[config.mk]
export PLATFORM = ihp-sg13g2
export DESIGN_NAME = scram_lane_sched
export DESIGN_NICKNAME = d
export VERILOG_FILES = /design/src/rtl/scram_pkg.sv /design/src/rtl/scram_step.sv /design/src/rtl/scram_lane_sched.sv
export SDC_FILE = /design/constraint.sdc
export NUM_CORES = 1
export LEC_CHECK = 0
export ABC_AREA = 1
export BUFFER_PORTS_ARGS = -buffer_cell sg13g2_buf_1
export CAP_MARGIN = 30
export CORE_UTILIZATION = 46
export DETAILED_ROUTE_END_ITERATION = 12
export HOLD_SLACK_MARGIN = 0.06
export PLACE_DENSITY_LB_ADDON = 0.25
export SYNTH_ARGS = -nofsm -noshare
export SYNTH_HDL_FRONTEND = slang
export SYNTH_SLANG_ARGS = --single-unit
[constraint.sdc]
create_clock -name clk -period 3.15 [get_ports clk]
set_input_delay 0.63 -clock clk [delete_from_list [all_inputs] [get_ports clk]]
set_output_delay 0.63 -clock clk [all_outputs]
set_load 0.05 [all_outputs]
[src/rtl/scram_pkg.sv]
// Shared constants, mode type and pointer helper for the lane scrambler scheduler.
// Optional descramble mode is enabled with SCRAM_SCHED_DESCRAM_EN.
package scram_pkg;

  localparam int STATE_W = 3;
  localparam int TAP_A   = 1;
  localparam int TAP_B   = 0;

  typedef enum logic {
    SCRAM   = 1'b0,
    DESCRAM = 1'b1
  } scram_mode_t;

  function automatic int unsigned next_ptr(
    input int unsigned p,
    input int unsigned n
  );
    return (p + 1 >= n) ? 0 : p + 1;
  endfunction

endpackage

[src/rtl/scram_step.sv]
// One parallel W-bit step of the self-synchronising scrambler, MSB first.
// Descramble history selection exists only under SCRAM_SCHED_DESCRAM_EN.
module scram_step
  import scram_pkg::*;
#(
  parameter int W = 4
) (
  input  logic [W-1:0]       d_i,
  input  logic [STATE_W-1:0] h_i,
`ifdef SCRAM_SCHED_DESCRAM_EN
  input  scram_mode_t        mode_i,
`endif
  output logic [W-1:0]       y_o,
  output logic [STATE_W-1:0] h_next_o
);

  logic [STATE_W-1:0] h;
  logic               fb;

  always_comb begin
    h  = h_i;
    y_o = '0;
    fb = 1'b0;
    for (int i = W - 1; i >= 0; i--) begin
      y_o[i] = d_i[i] ^ h[TAP_A] ^ h[TAP_B];
`ifdef SCRAM_SCHED_DESCRAM_EN
      fb = (mode_i == DESCRAM) ? d_i[i] : y_o[i];
`else
      fb = y_o[i];
`endif
      h = {fb, h[STATE_W-1:1]};
    end
    h_next_o = h;
  end

endmodule

[src/rtl/scram_lane_sched.sv]
// Round-robin scheduler sharing one scrambler step across NLANES lanes.
// Per-lane descramble select is built only with SCRAM_SCHED_DESCRAM_EN.
module scram_lane_sched
  import scram_pkg::*;
#(
  parameter int NLANES = 4,
  parameter int W      = 4,
  parameter int LW     = $clog2(NLANES)
) (
  input  logic                 clk,
  input  logic                 rst_n,
  input  logic [NLANES-1:0]    in_valid,
  input  logic [NLANES*W-1:0]  in_data,
  output logic [NLANES-1:0]    in_ready,
  input  logic                 seed_valid,
  input  logic [LW-1:0]        seed_lane,
  input  logic [STATE_W-1:0]   seed_val,
`ifdef SCRAM_SCHED_DESCRAM_EN
  input  logic [NLANES-1:0]    cfg_descram,
`endif
  output logic                 out_valid,
  input  logic                 out_ready,
  output logic [W-1:0]         out_data,
  output logic [LW-1:0]        out_lane
);

  logic [LW-1:0]      ptr_q;
  logic [LW-1:0]      ptr_d;
  logic [LW-1:0]      gnt_idx;
  logic               gnt_found;
  logic               slot_free;
  logic               grant;
  logic [STATE_W-1:0] hist_q [NLANES];
  logic               out_valid_q;
  logic [W-1:0]       out_data_q;
  logic [W-1:0]       out_data_d;
  logic [LW-1:0]      out_lane_q;
  logic [W-1:0]       d_sel;
  logic [STATE_W-1:0] h_sel;
  logic [STATE_W-1:0] h_next;
  int unsigned        j;

  assign slot_free = !out_valid_q || out_ready;

  // First valid lane at or after ptr, wrapping.
  always_comb begin
    gnt_found = 1'b0;
    gnt_idx   = '0;
    j         = 0;
    for (int k = 0; k < NLANES; k++) begin
      j = 32'(ptr_q) + 32'(k);
      if (j >= NLANES) j = j - NLANES;
      if (!gnt_found && in_valid[j[LW-1:0]]) begin
        gnt_found = 1'b1;
        gnt_idx   = j[LW-1:0];
      end
    end
  end

  assign grant    = gnt_found && slot_free && rst_n;
  assign in_ready = grant ? (NLANES'(1) << gnt_idx) : '0;
  assign d_sel    = in_data[gnt_idx*W +: W];
  assign h_sel    = hist_q[gnt_idx];
  assign ptr_d    = LW'(next_ptr(32'(gnt_idx), NLANES));

`ifdef SCRAM_SCHED_DESCRAM_EN
  scram_mode_t mode_sel;
  assign mode_sel = cfg_descram[gnt_idx] ? DESCRAM : SCRAM;
`endif

  scram_step #(
    .W(W)
  ) u_step (
    .d_i     (d_sel),
    .h_i     (h_sel),
`ifdef SCRAM_SCHED_DESCRAM_EN
    .mode_i  (mode_sel),
`endif
    .y_o     (out_data_d),
    .h_next_o(h_next)
  );

  always_ff @(posedge clk) begin
    if (!rst_n) begin
      out_valid_q <= 1'b0;
      out_data_q  <= '0;
      out_lane_q  <= '0;
      ptr_q       <= '0;
      for (int i = 0; i < NLANES; i++) hist_q[i] <= '0;
    end else begin
      if (grant) begin
        out_valid_q     <= 1'b1;
        out_data_q      <= out_data_d;
        out_lane_q      <= gnt_idx;
        ptr_q           <= ptr_d;
        hist_q[gnt_idx] <= h_next;
      end else if (out_ready) begin
        out_valid_q <= 1'b0;
      end
      // Seed is written last so it overrides a same-cycle grant update.
      if (seed_valid && 32'(seed_lane) < 32'(NLANES))
        hist_q[seed_lane] <= seed_val;
    end
  end

  assign out_valid = out_valid_q;
  assign out_data  = out_data_q;
  assign out_lane  = out_lane_q;

endmodule

Word level (Yosys, flattened, before mapping):

Memory sizes are Yosys's and may differ from the RTL's.
Cells that the tools add are included.
W data, S select, Z words.

* flip-flop bits (word level): 9
* bits in writable memories: 12
* bits of input ports: 29
* output and inout bits: 11
* logic and storage cells: 82
* memories: 1

Memories
* hist_q: depth 4, width 3, read ports 1, clocked after memory_dff 0, wr ports 4, line scram_lane_sched.sv:33 `logic [STATE_W-1:0] hist_q [NLANES];`

* add/sub/neg operators: 8
* $lt $le $gt $ge: 9
* shift operators: 2
* muxes and demuxes: 37
* bitwise gates (word level): 8
* reduce and logical (&&, ||, !) cells: 13

Operator list (count)
* $mux W2: 11
* $mux W1: 19
* $shiftx A16 B5 Y4: 1
* $ge A3 B3 Y1 const B: 4
* $lt A2 B3 Y1 const B: 4
* $bmux W1 S2: 4
* $sub A2 B1 Y2 const B: 4
* $xor A1 B1 Y1: 8
* $add A2 B1 Y3 const B: 2
* $add A2 B2 Y3 const B: 2
* $mux W3: 2
* $reduce_or A3 Y1: 2
* $logic_and A1 B1 Y1: 5
* $logic_not A1 Y1: 4
* $mux W4: 1
* $shl A1 B2 Y4 const A: 1
* $ge A2 B3 Y1 const B: 1
* $reduce_bool A2 Y1: 1
* $logic_or A1 B1 Y1: 1

Longest topological paths before layout:

Gate-level depths: netlist of the first run.

* depth after elaboration: 21
* depth in mapped cells: 22
* mapped depth without buffers: 22

Hierarchy:

From an unflattened synthesis of the first run, not the netlist that was laid out.

* cell total of the unflattened synthesis: 289
* area, all modules: 3155.2 um^2

Modules (own cells, without submodules)
* scram_lane_sched: instances 1, cells each 264, area each 2926.6 um^2
* scram_step: instances 1, cells each 25, area each 228.6 um^2

Least setup slack after synthesis of the first run:

No wires, ideal clock.

* path type: input port to output port
* from: input port in_valid[2]
* to: output port in_ready[3]
* arrival: 1.602 ns
* required time: 2.520 ns
* path slack: 0.918 ns
* stages: 10
* buffers on the path: 1
* cell sequence: nand2_1 -> nand2_1 -> nand2_1 -> nand2_2 -> nor2_2 -> nor2_2 -> inv_2 -> nand2_2 -> buf_2 -> nor2_1

* longest elaborated chain between the ends: 15
* elaborated cells on any way between the ends: 26
* those cells by class: shift: 1; mux: 17; reduce/logical: 8

Ends and longest elaborated chain
* start, declared: line scram_lane_sched.sv:12 `input logic [NLANES-1:0] in_valid,`
* $bmux W1 S2: line scram_lane_sched.sv:53 `if (!gnt_found && in_valid[j[LW-1:0]]) begin`
* $mux W1 (implied by the code): line scram_lane_sched.sv:53
* $mux W1: line scram_lane_sched.sv:53
* $logic_not A1 Y1: line scram_lane_sched.sv:53
* $logic_and A1 B1 Y1: line scram_lane_sched.sv:53
* $mux W1: line scram_lane_sched.sv:53
* $logic_not A1 Y1: line scram_lane_sched.sv:53
* $logic_and A1 B1 Y1: line scram_lane_sched.sv:53
* $mux W1: line scram_lane_sched.sv:53
* $logic_not A1 Y1: line scram_lane_sched.sv:53
* $logic_and A1 B1 Y1: line scram_lane_sched.sv:53
* $mux W1: line scram_lane_sched.sv:53
* $logic_and A1 B1 Y1 (2 in series): line scram_lane_sched.sv:60 `assign grant = gnt_found && slot_free && rst_n;`
* $mux W4 (*): line scram_lane_sched.sv:61 `assign in_ready = grant ? (NLANES'(1) << gnt_idx) : '0;`
* end, declared: line scram_lane_sched.sv:14 `output logic [NLANES-1:0] in_ready,`

Mark *: on every way between the ends. The rest lies on a longest branch, timed or not. The select of a mux whose other input is x is not followed.

Worst setup path in the final report of the first run:

* from: input port in_valid[2]
* to: output port in_ready[0]

Same word-level chain as after synthesis.

==> impl_metrics.csv, run 1 <==
group,metric,value,unit
synth,syn_area_per_cell,11.3,um2
global_routing,grt_overflow,0,
floorplanning,rows,21,
drt,dr_wl_metal3,3.19,mm
drt,ant_nets,0,
setup_path,reg2reg_depth,18,
floorplanning,initial_utilization,0.482,
global_routing,grt_pass1_wl,10.7,mm
timing,holdWs,0.298,ns
run,maxCapViolCount,0,
floorplanning,pin_count,40,
floorplanning,die_h,118,um
timing,setup_slack,0.538,ns
global_routing,antenna_found_initial,0,
synth,synth.distinct_cells,28,
hold_path,hold_class,"register to register",
power_and_ir_drop,vdd_drop_max,5.61,mV
clock_network,clock-sinks,21,
setup_path,path_cells,"buf_1 > inv_1 > nand2_1 > nand2_1 > nor2_2 > o21ai_1 > nand3_1 > nor2_1 > inv_1 > nor2_1 > buf_1",
placed_design,dp_cells,341,
timing,fin_skew,0.00638,ns
power_and_ir_drop,power_density,463,nW/um2
layout,diodes,0,
placed_design,place_ws,0.549,ns
drt,drc_errors,0,
timing,max_freq,383,MHz
layout,drive_above_1_share,0.0630,
setup_path,slowest_delay,0.34,ns
layout,regArea,1030,um2
synth,ys_seq_elements,21,
clock_network,cts_resized,0,
timing,drv_fanout,0,
clock_network,cts_setup_buffers,0,
layout,multi_input_area,1900,um2
timing,slew_headroom,0.788,
setup_path,rr_startpoint,"ptr_q[0]$_SDFFE_PN0P_",
clock_network,cts.clk_slew.worst_paths,0.04,ns
setup_path,critPathArrivalTime,1.98,ns
setup_path,cp-endpoint,"in_ready[0]",
clock_network,numCtsBuffers,5,
floorplanning,n_tap_cell,0,
drt,routed-wl-metal4,106,um
setup_path,critPathRequiredTime,2.52,ns
placed_design,place.gp.congestion,0.505,
timing,drv_slew,0,
synth,ys_seq_area_frac,0.326,
layout,utilization,0.560,
layout,final_common_cell,"nand2_1",
layout,nets,377,
floorplanning,die_x,118,um
drt,dr_total_vias,1831,
setup_path,worstSetupEndpointType,"output port",
layout,final_cell_mix,"nand2_1, buf_1, nand3_1",
layout,final_cells,349,
clock_network,insertion_delay,0.20,ns
global_routing,grt_usage,0.0673,
clock_network,hold_buffers,0,
placed_design,place_hpwl,5.37,mm
timing,rsz0062_at_grt,"false",
drt,wl,6.52,mm
timing,fin_crit_sh,0.829,
synth,synth_area,3160,um2
placed_design,port_buffers,39,
setup_path,cp_max_fo,8,
layout,fill_cells,404,
global_routing,grt_max_degree,9,
clock_network,cts_buffer_depth,2,
floorplanning,die_area,13900,um2
setup_path,crit_start,"in_valid[2]",
global_routing,grt_pass1_vias,1802,
drt,viasPerCell,5.25,
synth,ys_warn_count,1,
setup_path,worst_setup_path_start_kind,"input pin",
synth,synthFlopType,"dfrbpq_1",
floorplanning,fp.coreArea,6550,um2
setup_path,crit_type,"input pin to output port",
drt,post_drt_wl_per_cell,18.7,um
layout,syn2layout_area_growth,16.2,%
timing,tightest_slew,0.532,ns
setup_path,crit_slowest_cell,"nand3_1",
setup_path,r2r-end,"hist_q[3][1]$_DFFE_PP_",
timing,fin_setup_tns,0,ns
setup_path,regToRegSetupSlack,0.80,ns
clock_network,h-tree-depth,2,
run_status,status,"finished, final reports clean",
clock_network,cts_tree,"built",
timing,finalCriticalPeriod,2.61,ns
clock_network,cts_root_buffer,"buf_4",
drt,drtPass1Iterations,4,
timing,finalHoldViolCount,0,
timing,finalSetupViolCount,0,
drt,metal2_length,3.23,mm
synth,syn_inst,279,
power_and_ir_drop,power.leakage,0.189,uW
drt,drtIter0Drc,86,
==> metrics by stage <==
stage / total power [uW] / instance area [um2]
after floorplan: 1340 / 3300
after detailed placement: 1570 / 3580
after CTS: 1700 / 3670
final: 1700 / 3670
after global routing: 1850 / 3670
after global placement: 1550 / 3580
==> routing by layer <==
layer,GRT usage,up-vias,part of all wire
Metal1,-,1020,-
Metal2,0.161,792,0.49
Metal3,0.113,19,0.49
Metal4,0,0,0.016
Metal5,0,-,0
==> kinds of logic (layout without fill, tap and decap cells) <==
| logic type | count (synthesis) | count (layout) | share of synthesized area |
|---|---|---|---|
| AO/OA/AOI/OAI | 25 | 25 | 0.0775 |
| XOR/XNOR | 5 | 5 | 0.0230 |
| buffers and inverters | 33 | 83 | 0.0701 |
| flip-flops | 21 | 21 | 0.326 |
| other | 1 | 21 | 0.00230 |
| AND/OR/NAND/NOR | 194 | 194 | 0.501 |
==> sequential cells by signal (all words and copies together), names as in the netlist <==
register,count
out_valid,1
out_data,4
out_lane,2
ptr_q,2
hist_q,12
==> report_power, final <==
part           switching (uW)  internal [uW]
Combinational             730            339
Clock                    63.1           61.3
Sequential               30.2            475
==> cells in the mapped netlist, types with 2 or more instances <==
master    count  area, um2
nor4_1        2       21.8
nand3_1      29        263
buf_1         2       14.5
inv_1        25        136
xor2_1        3       43.5
nand3b_1      2       25.4
nor3_1        8       72.6
a21oi_1      11       99.8
nand2_1     100        726
inv_2         2       14.5
o21ai_1       8       72.6
buf_2         2       18.1
nor2b_1       5       45.4
xnor2_1       2       29.0
nor2_1       20        145
nand2_2       6       65.3
nand2b_1     12        109
dfrbpq_1     21       1030
a22oi_1       4       43.4
nor2_2        7       76.2
==> area by class of cell <==
cell class,instances,area share
Multi-Input combinational cell,224,0.518
Timing Repair Buffer,48,0.0950
Sequential cell,21,0.280
Tie cell,21,0.0415
Clock inverter,3,0.00445
Inverter,27,0.0410
Clock buffer,5,0.0198
==> worst max-delay path: cells and delay by family <==
kind / cells / cell delay [ns]
buffers and inverters: 4 / 0.43
AOI/OAI and AO/OA: 1 / 0.13
and+or+nand+nor: 6 / 0.77
==> worst min path at each step <==
stage / start / end / cells past startpoint
floorplan: hist_q[0][0]$_DFFE_PP_ / hist_q[0][0]$_DFFE_PP_ / 2
global placement: out_lane[1]$_SDFFE_PN0P_ / out_lane[1]$_SDFFE_PN0P_ / 2
detailed placement: out_lane[1]$_SDFFE_PN0P_ / out_lane[1]$_SDFFE_PN0P_ / 2
CTS: out_lane[1]$_SDFFE_PN0P_ / out_lane[1]$_SDFFE_PN0P_ / 2
global route: out_lane[0]$_SDFFE_PN0P_ / out_lane[0]$_SDFFE_PN0P_ / 2
finish: out_lane[0]$_SDFFE_PN0P_ / out_lane[0]$_SDFFE_PN0P_ / 2
No activity file was read; power rests on OpenSTA's default activity.
==> run 2, diff against run 1 <==
--- a/config.mk
+++ b/config.mk
@@ -5,7 +5,7 @@
 export SDC_FILE = /design/constraint.sdc
 export NUM_CORES = 1
 export LEC_CHECK = 0
-export ABC_AREA = 1
+export ABC_AREA = 0
 export BUFFER_PORTS_ARGS = -buffer_cell sg13g2_buf_1
 export CAP_MARGIN = 30
 export CORE_UTILIZATION = 46
==> constraint.sdc (replaced) <==
create_clock -name clk -period 2.31 [get_ports clk]
set_input_delay 0.462 -clock clk [delete_from_list [all_inputs] [get_ports clk]]
set_output_delay 0.462 -clock clk [all_outputs]
set_load 0.05 [all_outputs]
==> impl_metrics.csv, run 2 <==
group,metric,value,unit
run_status,status,"finished, final reports clean",
placed_design,place.gp.congestion,0.487,
setup_path,critPathArrivalTime,2.01,ns
timing,fin_crit_sh,0.844,
placed_design,place_hpwl,4.38,mm
setup_path,cp_max_fo,8,
placed_design,dp_cells,207,
timing,drv_slew,0,
global_routing,grt_pass1_wl,8.32,mm
synth,synth_top_area_frac,0.422,
synth,syn_area_per_cell,16.8,um2
clock_network,cts.clk_slew.worst_paths,0.05,ns
synth,ys_warn_count,1,
setup_path,cp-endpoint,"hist_q[3][2]$_DFFE_PP_",
layout,drive_above_1_share,0.0512,
hold_path,hold_path_depth,2,
power_and_ir_drop,vdd_drop_max,3.59,mV
clock_network,h-tree-depth,2,
timing,max_freq,513,MHz
layout,multi_input_area,1270,um2
drt,ant_nets,0,
floorplanning,rows,18,
global_routing,grt_usage,0.0656,
setup_path,worst_setup_path_start_kind,"input pin",
floorplanning,initial_utilization,0.494,
setup_path,critPathRequiredTime,2.37,ns
floorplanning,die_h,108,um
layout,utilization,0.604,
drt,drc_errors,0,
timing,fin_skew,0.00579,ns
setup_path,worstSetupEndpointType,"register",
synth,ys_seq_elements,21,
setup_path,crit_start,"in_valid[3]",
layout,final_common_cell,"buf_1",
clock_network,cts_setup_buffers,0,
setup_path,rr_startpoint,"ptr_q[1]$_SDFFE_PN0P_",
layout,regArea,1030,um2
timing,slew_headroom,0.829,
timing,drv_fanout,0,
setup_path,reg2reg_depth,10,
power_and_ir_drop,power.leakage,0.133,uW
placed_design,port_buffers,39,
drt,drtPass1Iterations,5,
drt,viasPerCell,5.85,
synth,synth_commonest_cells,"dfrbpq_1, o21ai_1, nand3_1",
hold_path,hold_class,"register to register",
layout,final_cells,215,
layout,top_register,"hist_q",
timing,finalHoldViolCount,0,
layout,fill_cells,279,
drt,dr_total_vias,1257,
clock_network,cts_buffer_depth,2,
synth,synth_area,2440,um2
synth,synth.distinct_cells,26,
clock_network,clock-sinks,21,
global_routing,grt_max_degree,9,
clock_network,cts_resized,0,
drt,routed-wl-metal4,112,um
synth,yosysTopAreaCell,"dfrbpq_1",
drt,metal2_length,2.70,mm
synth,synth_top_cells_by_area,"dfrbpq_1, mux4_1, o21ai_1",
clock_network,hold_buffers,0,
clock_network,cts_root_buffer,"buf_4",
floorplanning,pin_count,40,
power_and_ir_drop,power,1270,uW
drt,post_drt_wl_per_cell,24.3,um
setup_path,regToRegSetupSlack,0.45,ns
synth,ys_seq_area_frac,0.422,
timing,tightest_slew,0.429,ns
synth,synthFlopType,"dfrbpq_1",
layout,syn2layout_area_growth,22.2,%
floorplanning,fp.coreArea,4930,um2
clock_network,cts_tree,"built",
setup_path,crit_slowest_cell,"xnor2_1",
timing,finalCriticalPeriod,1.95,ns
layout,diodes,0,
drt,drtIter0Drc,89,
clock_network,numCtsBuffers,5,
timing,finalSetupViolCount,0,
run,maxCapViolCount,0,
clock_network,insertion_delay,0.19,ns
floorplanning,n_tap_cell,0,
setup_path,crit_type,"input pin to register",
global_routing,antenna_found_initial,0,
layout,largest_reg_flops,12,
power_and_ir_drop,power_density,426,nW/um2
global_routing,grt_overflow,0,
layout,nets,243,
setup_path,path_cells,"buf_1 > inv_1 > and3_1 > nor3_2 > buf_4 > buf_1 > mux4_1 > xor2_1 > xor2_1 > xnor2_1 > o21ai_1",
drt,wl,5.22,mm
drt,dr_wl_metal3,2.40,mm
floorplanning,die_area,11600,um2
synth,syn_inst,145,
timing,fin_setup_tns,0,ns
timing,rsz0062_at_grt,"false",
floorplanning,die_x,108,um
setup_path,slowest_delay,0.26,ns
layout,final_cell_mix,"buf_1, o21ai_1, dfrbpq_1, tiehi, inv_1",
setup_path,r2r-end,"hist_q[3][2]$_DFFE_PP_",
global_routing,grt_pass1_vias,1311,
-- run 2: cell types whose count changed after synthesis, sizes merged, moves of 4 or more --
cell / before / now
a21oi: 12 / 8
nand2b: 12 / 6
xnor2: 2 / 6
nor2: 27 / 5
or3: 0 / 4
inv: 27 / 11
nand2: 106 / 9
o21ai: 8 / 21
nor2b: 6 / 0
nand3: 29 / 12
mux4: 0 / 7
-- run 2: cells by family (layout without fill, tap and decap cells) --
group                     after synthesis  in the layout  synth area share
and+or+nand+nor                        50             50             0.191
AOI/OAI and AO/OA                      36             36             0.144
DFF                                    21             21             0.422
buffers and inverters                  18             68            0.0551
muxes                                  10             10             0.132
xor gates and xnor gates                9              9            0.0536
other                                   1             21           0.00298
-- run 2: area by class of cell --
class                   count  share of cell area
clock buffers               5              0.0244
clock inverters             3             0.00548
inverters                  11              0.0201
multi-input cells         105               0.426
flip-flops and latches     21               0.345
tie cells                  21              0.0512
repair buffers             49               0.128
-- run 2: how the worst min path moves through the flow --
stage / slack (ns) / end / start
finish: 0.29 / out_lane[0]$_SDFFE_PN0P_ / out_lane[0]$_SDFFE_PN0P_
global route: 0.31 / out_lane[0]$_SDFFE_PN0P_ / out_lane[0]$_SDFFE_PN0P_
CTS: 0.30 / out_data[1]$_SDFFE_PN0P_ / out_data[1]$_SDFFE_PN0P_
detailed placement: 0.28 / out_data[1]$_SDFFE_PN0P_ / out_data[1]$_SDFFE_PN0P_
global placement: 0.28 / out_lane[1]$_SDFFE_PN0P_ / out_lane[1]$_SDFFE_PN0P_
floorplan: 0.29 / hist_q[3][1]$_DFFE_PP_ / hist_q[3][1]$_DFFE_PP_
-- run 2: metrics by stage --
| step | hold slack [ns] | area (um2) | setup slack [ns] |
|---|---|---|---|
| 6_report | 0.290 | 2980 | 0.361 |
| 5_1_grt | 0.308 | 2980 | 0.269 |
| 4_1_cts | 0.296 | 2980 | 0.390 |
| 3_5_place_dp | 0.284 | 2890 | 0.196 |
| 3_3_place_gp | 0.276 | 2890 | 0.303 |
| 2_1_floorplan | 0.295 | 2580 | 0.573 |
-- run 2: power by group --
group          internal [uW]  switching [uW]  total, uW
Clock                   83.8            87.9        172
Combinational            164             264        428
Sequential               632            36.5        668
-- run 2: critical path, delay by kind of cell --
| kind | cells | cell delay [ns] |
|---|---|---|
| buffers and inverters | 4 | 0.41 |
| AND/OR/NAND/NOR | 2 | 0.20 |
| XOR/XNOR | 3 | 0.57 |
| multiplexers | 1 | 0.24 |
| AO/OA/AOI/OAI | 1 | 0.12 |
-- run 2: layer usage --
| metal | GRT usage | vias to the layer above | share of wire |
|---|---|---|---|
| Metal5 | 0 | - | 0.00077 |
| Metal4 | 0 | 2 | 0.021 |
| Metal3 | 0.104 | 30 | 0.46 |
| Metal2 | 0.166 | 566 | 0.52 |
| Metal1 | - | 659 | - |
==> run 3, diff against run 2 <==
==> constraint.sdc (replaced) <==
create_clock -name clk -period 1.8 [get_ports clk]
set_input_delay 0.36 -clock clk [delete_from_list [all_inputs] [get_ports clk]]
set_output_delay 0.36 -clock clk [all_outputs]
set_load 0.05 [all_outputs]
==> impl_metrics.csv, run 3 (synthesis gave the netlist of run 2 again) <==
group,metric,value,unit
setup_path,cp_max_fo,8,
timing,fin_skew,0.00318,ns
global_routing,grt_max_degree,9,
setup_path,worst_setup_path_start_kind,"input pin",
clock_network,numCtsBuffers,5,
timing,finalCriticalPeriod,1.72,ns
placed_design,port_buffers,39,
floorplanning,fp.coreArea,4930,um2
floorplanning,die_h,108,um
layout,syn2layout_area_growth,30.1,%
layout,final_cell_mix,"buf_1, o21ai_1, tiehi",
hold_path,hold_class,"register to register",
timing,fin_crit_sh,0.953,
clock_network,hold_buffers,0,
floorplanning,initial_utilization,0.494,
setup_path,crit_slowest_cell,"or3_1",
hold_path,holdCritStartpoint,"out_lane[0]$_SDFFE_PN0P_",
drt,drtIter0Drc,55,
timing,rsz0062_at_grt,"false",
drt,metal2_length,2.72,mm
setup_path,crit_start,"in_valid[0]",
clock_network,cts_tree,"built",
placed_design,place_hpwl,4.44,mm
timing,drv_slew,0,
drt,routed-wl-metal4,108,um
global_routing,grt_pass1_wl,8.29,mm
layout,top_register,"hist_q",
layout,largest_reg_flops,12,
power_and_ir_drop,power,1790,uW
setup_path,rr_startpoint,"ptr_q[1]$_SDFFE_PN0P_",
floorplanning,die_area,11600,um2
power_and_ir_drop,power.leakage,0.127,uW
clock_network,h-tree-depth,2,
layout,diodes,0,
drt,wl,5.36,mm
global_routing,antenna_found_initial,0,
run,maxCapViolCount,0,
global_routing,grt_pass1_vias,1335,
setup_path,critPathArrivalTime,1.36,ns
placed_design,placed_cell_area,3010,um2
placed_design,place.gp.congestion,0.484,
floorplanning,rows,18,
global_routing,grt_overflow,0,
clock_network,cts_root_buffer,"buf_4",
drt,post_drt_wl_per_cell,23.6,um
timing,slew_headroom,0.822,
run_status,status,"finished, final reports clean",
drt,ant_nets,0,
timing,holdWs,0.295,ns
timing,drv_fanout,0,
layout,nets,255,
floorplanning,pin_count,40,
drt,drtPass1Iterations,4,
setup_path,path_cells,"buf_1 > buf_1 > a21oi_1 > o21ai_1 > a21oi_2 > buf_8 > buf_2 > or3_1 > inv_2 > buf_8",
setup_path,critPathRequiredTime,1.44,ns
global_routing,grt_usage,0.0657,
timing,tightest_slew,0.447,ns
power_and_ir_drop,power_density,564,nW/um2
timing,max_freq,583,MHz
floorplanning,n_tap_cell,0,
drt,drc_errors,0,
drt,dr_total_vias,1286,
clock_network,clock-sinks,21,
timing,finalSetupViolCount,0,
floorplanning,die_x,108,um
clock_network,cts_buffer_depth,2,
setup_path,crit_type,"input pin to output port",
clock_network,cts.clk_slew.worst_paths,0.04,ns
drt,viasPerCell,5.67,
layout,fin_area,3170,um2
setup_path,slowest_delay,0.19,ns
power_and_ir_drop,vdd_drop_max,2.81,mV
timing,finalHoldViolCount,0,
layout,drive_above_1_share,0.0969,
setup_path,worstSetupEndpointType,"output port",
layout,final_common_cell,"buf_1",
clock_network,insertion_delay,0.19,ns
drt,dr_wl_metal3,2.52,mm
-- run 3: layout make-up --
type                            instances  area [um2]
Clock buffer                            5        72.6
Clock inverter                          3        16.3
Fill cell                             255        1760
Inverter                               11        63.5
Multi-Input combinational cell        105        1270
Sequential cell                        21        1030
Tie cell                               21         152
Timing Repair Buffer                   61         562
-- run 3: per-stage QoR --
step | util | setup TNS [ns] | instances | worst slack (ns)
after floorplan | - | 0 | 165 | 0.167
after global placement | 0.611 | -0.270 | 214 | -0.0460
after detailed placement | 0.611 | -0.990 | 214 | -0.124
after CTS | 0.629 | 0 | 222 | 0.0219
after global routing | 0.643 | 0 | 227 | 0.00692
final | 0.643 | 0 | 227 | 0.0844
-- run 3: worst max-delay path: cells and delay by family --
family / cells / cell delay [ns]
compound gates: 3 / 0.28
buf+inv: 6 / 0.53
simple gates: 1 / 0.19
-- run 3: worst paths after layout --
kind,endpoint,slack (ns),depth (start not counted)
hold / removal,out_lane[0]$_SDFFE_PN0P_,0.30,2
setup reg to reg,out_data[2]$_SDFFE_PN0P_,0.11,12
setup / recovery,in_ready[0],0.08,10
hold reg to reg,out_lane[0]$_SDFFE_PN0P_,0.30,2
-- run 3: timing repair --
item | in CTS | in global routing
endpoints found under the setup margin | 0 | 16
resized for setup | 0 | 5
setup buffers | 0 | 5
-- run 3: routing by layer --
layer   part of all wire  global-route usage
Metal4             0.020                   0
Metal5                 0                   0
Metal3              0.47               0.109
Metal2              0.51               0.160
-- run 3: power breakdown --
group | total (uW) | switching (uW) | internal [uW]
clock | 213 | 106 | 107
sequential | 862 | 49.7 | 812
combinational | 713 | 384 | 329
total | 1790 | 540 | 1250
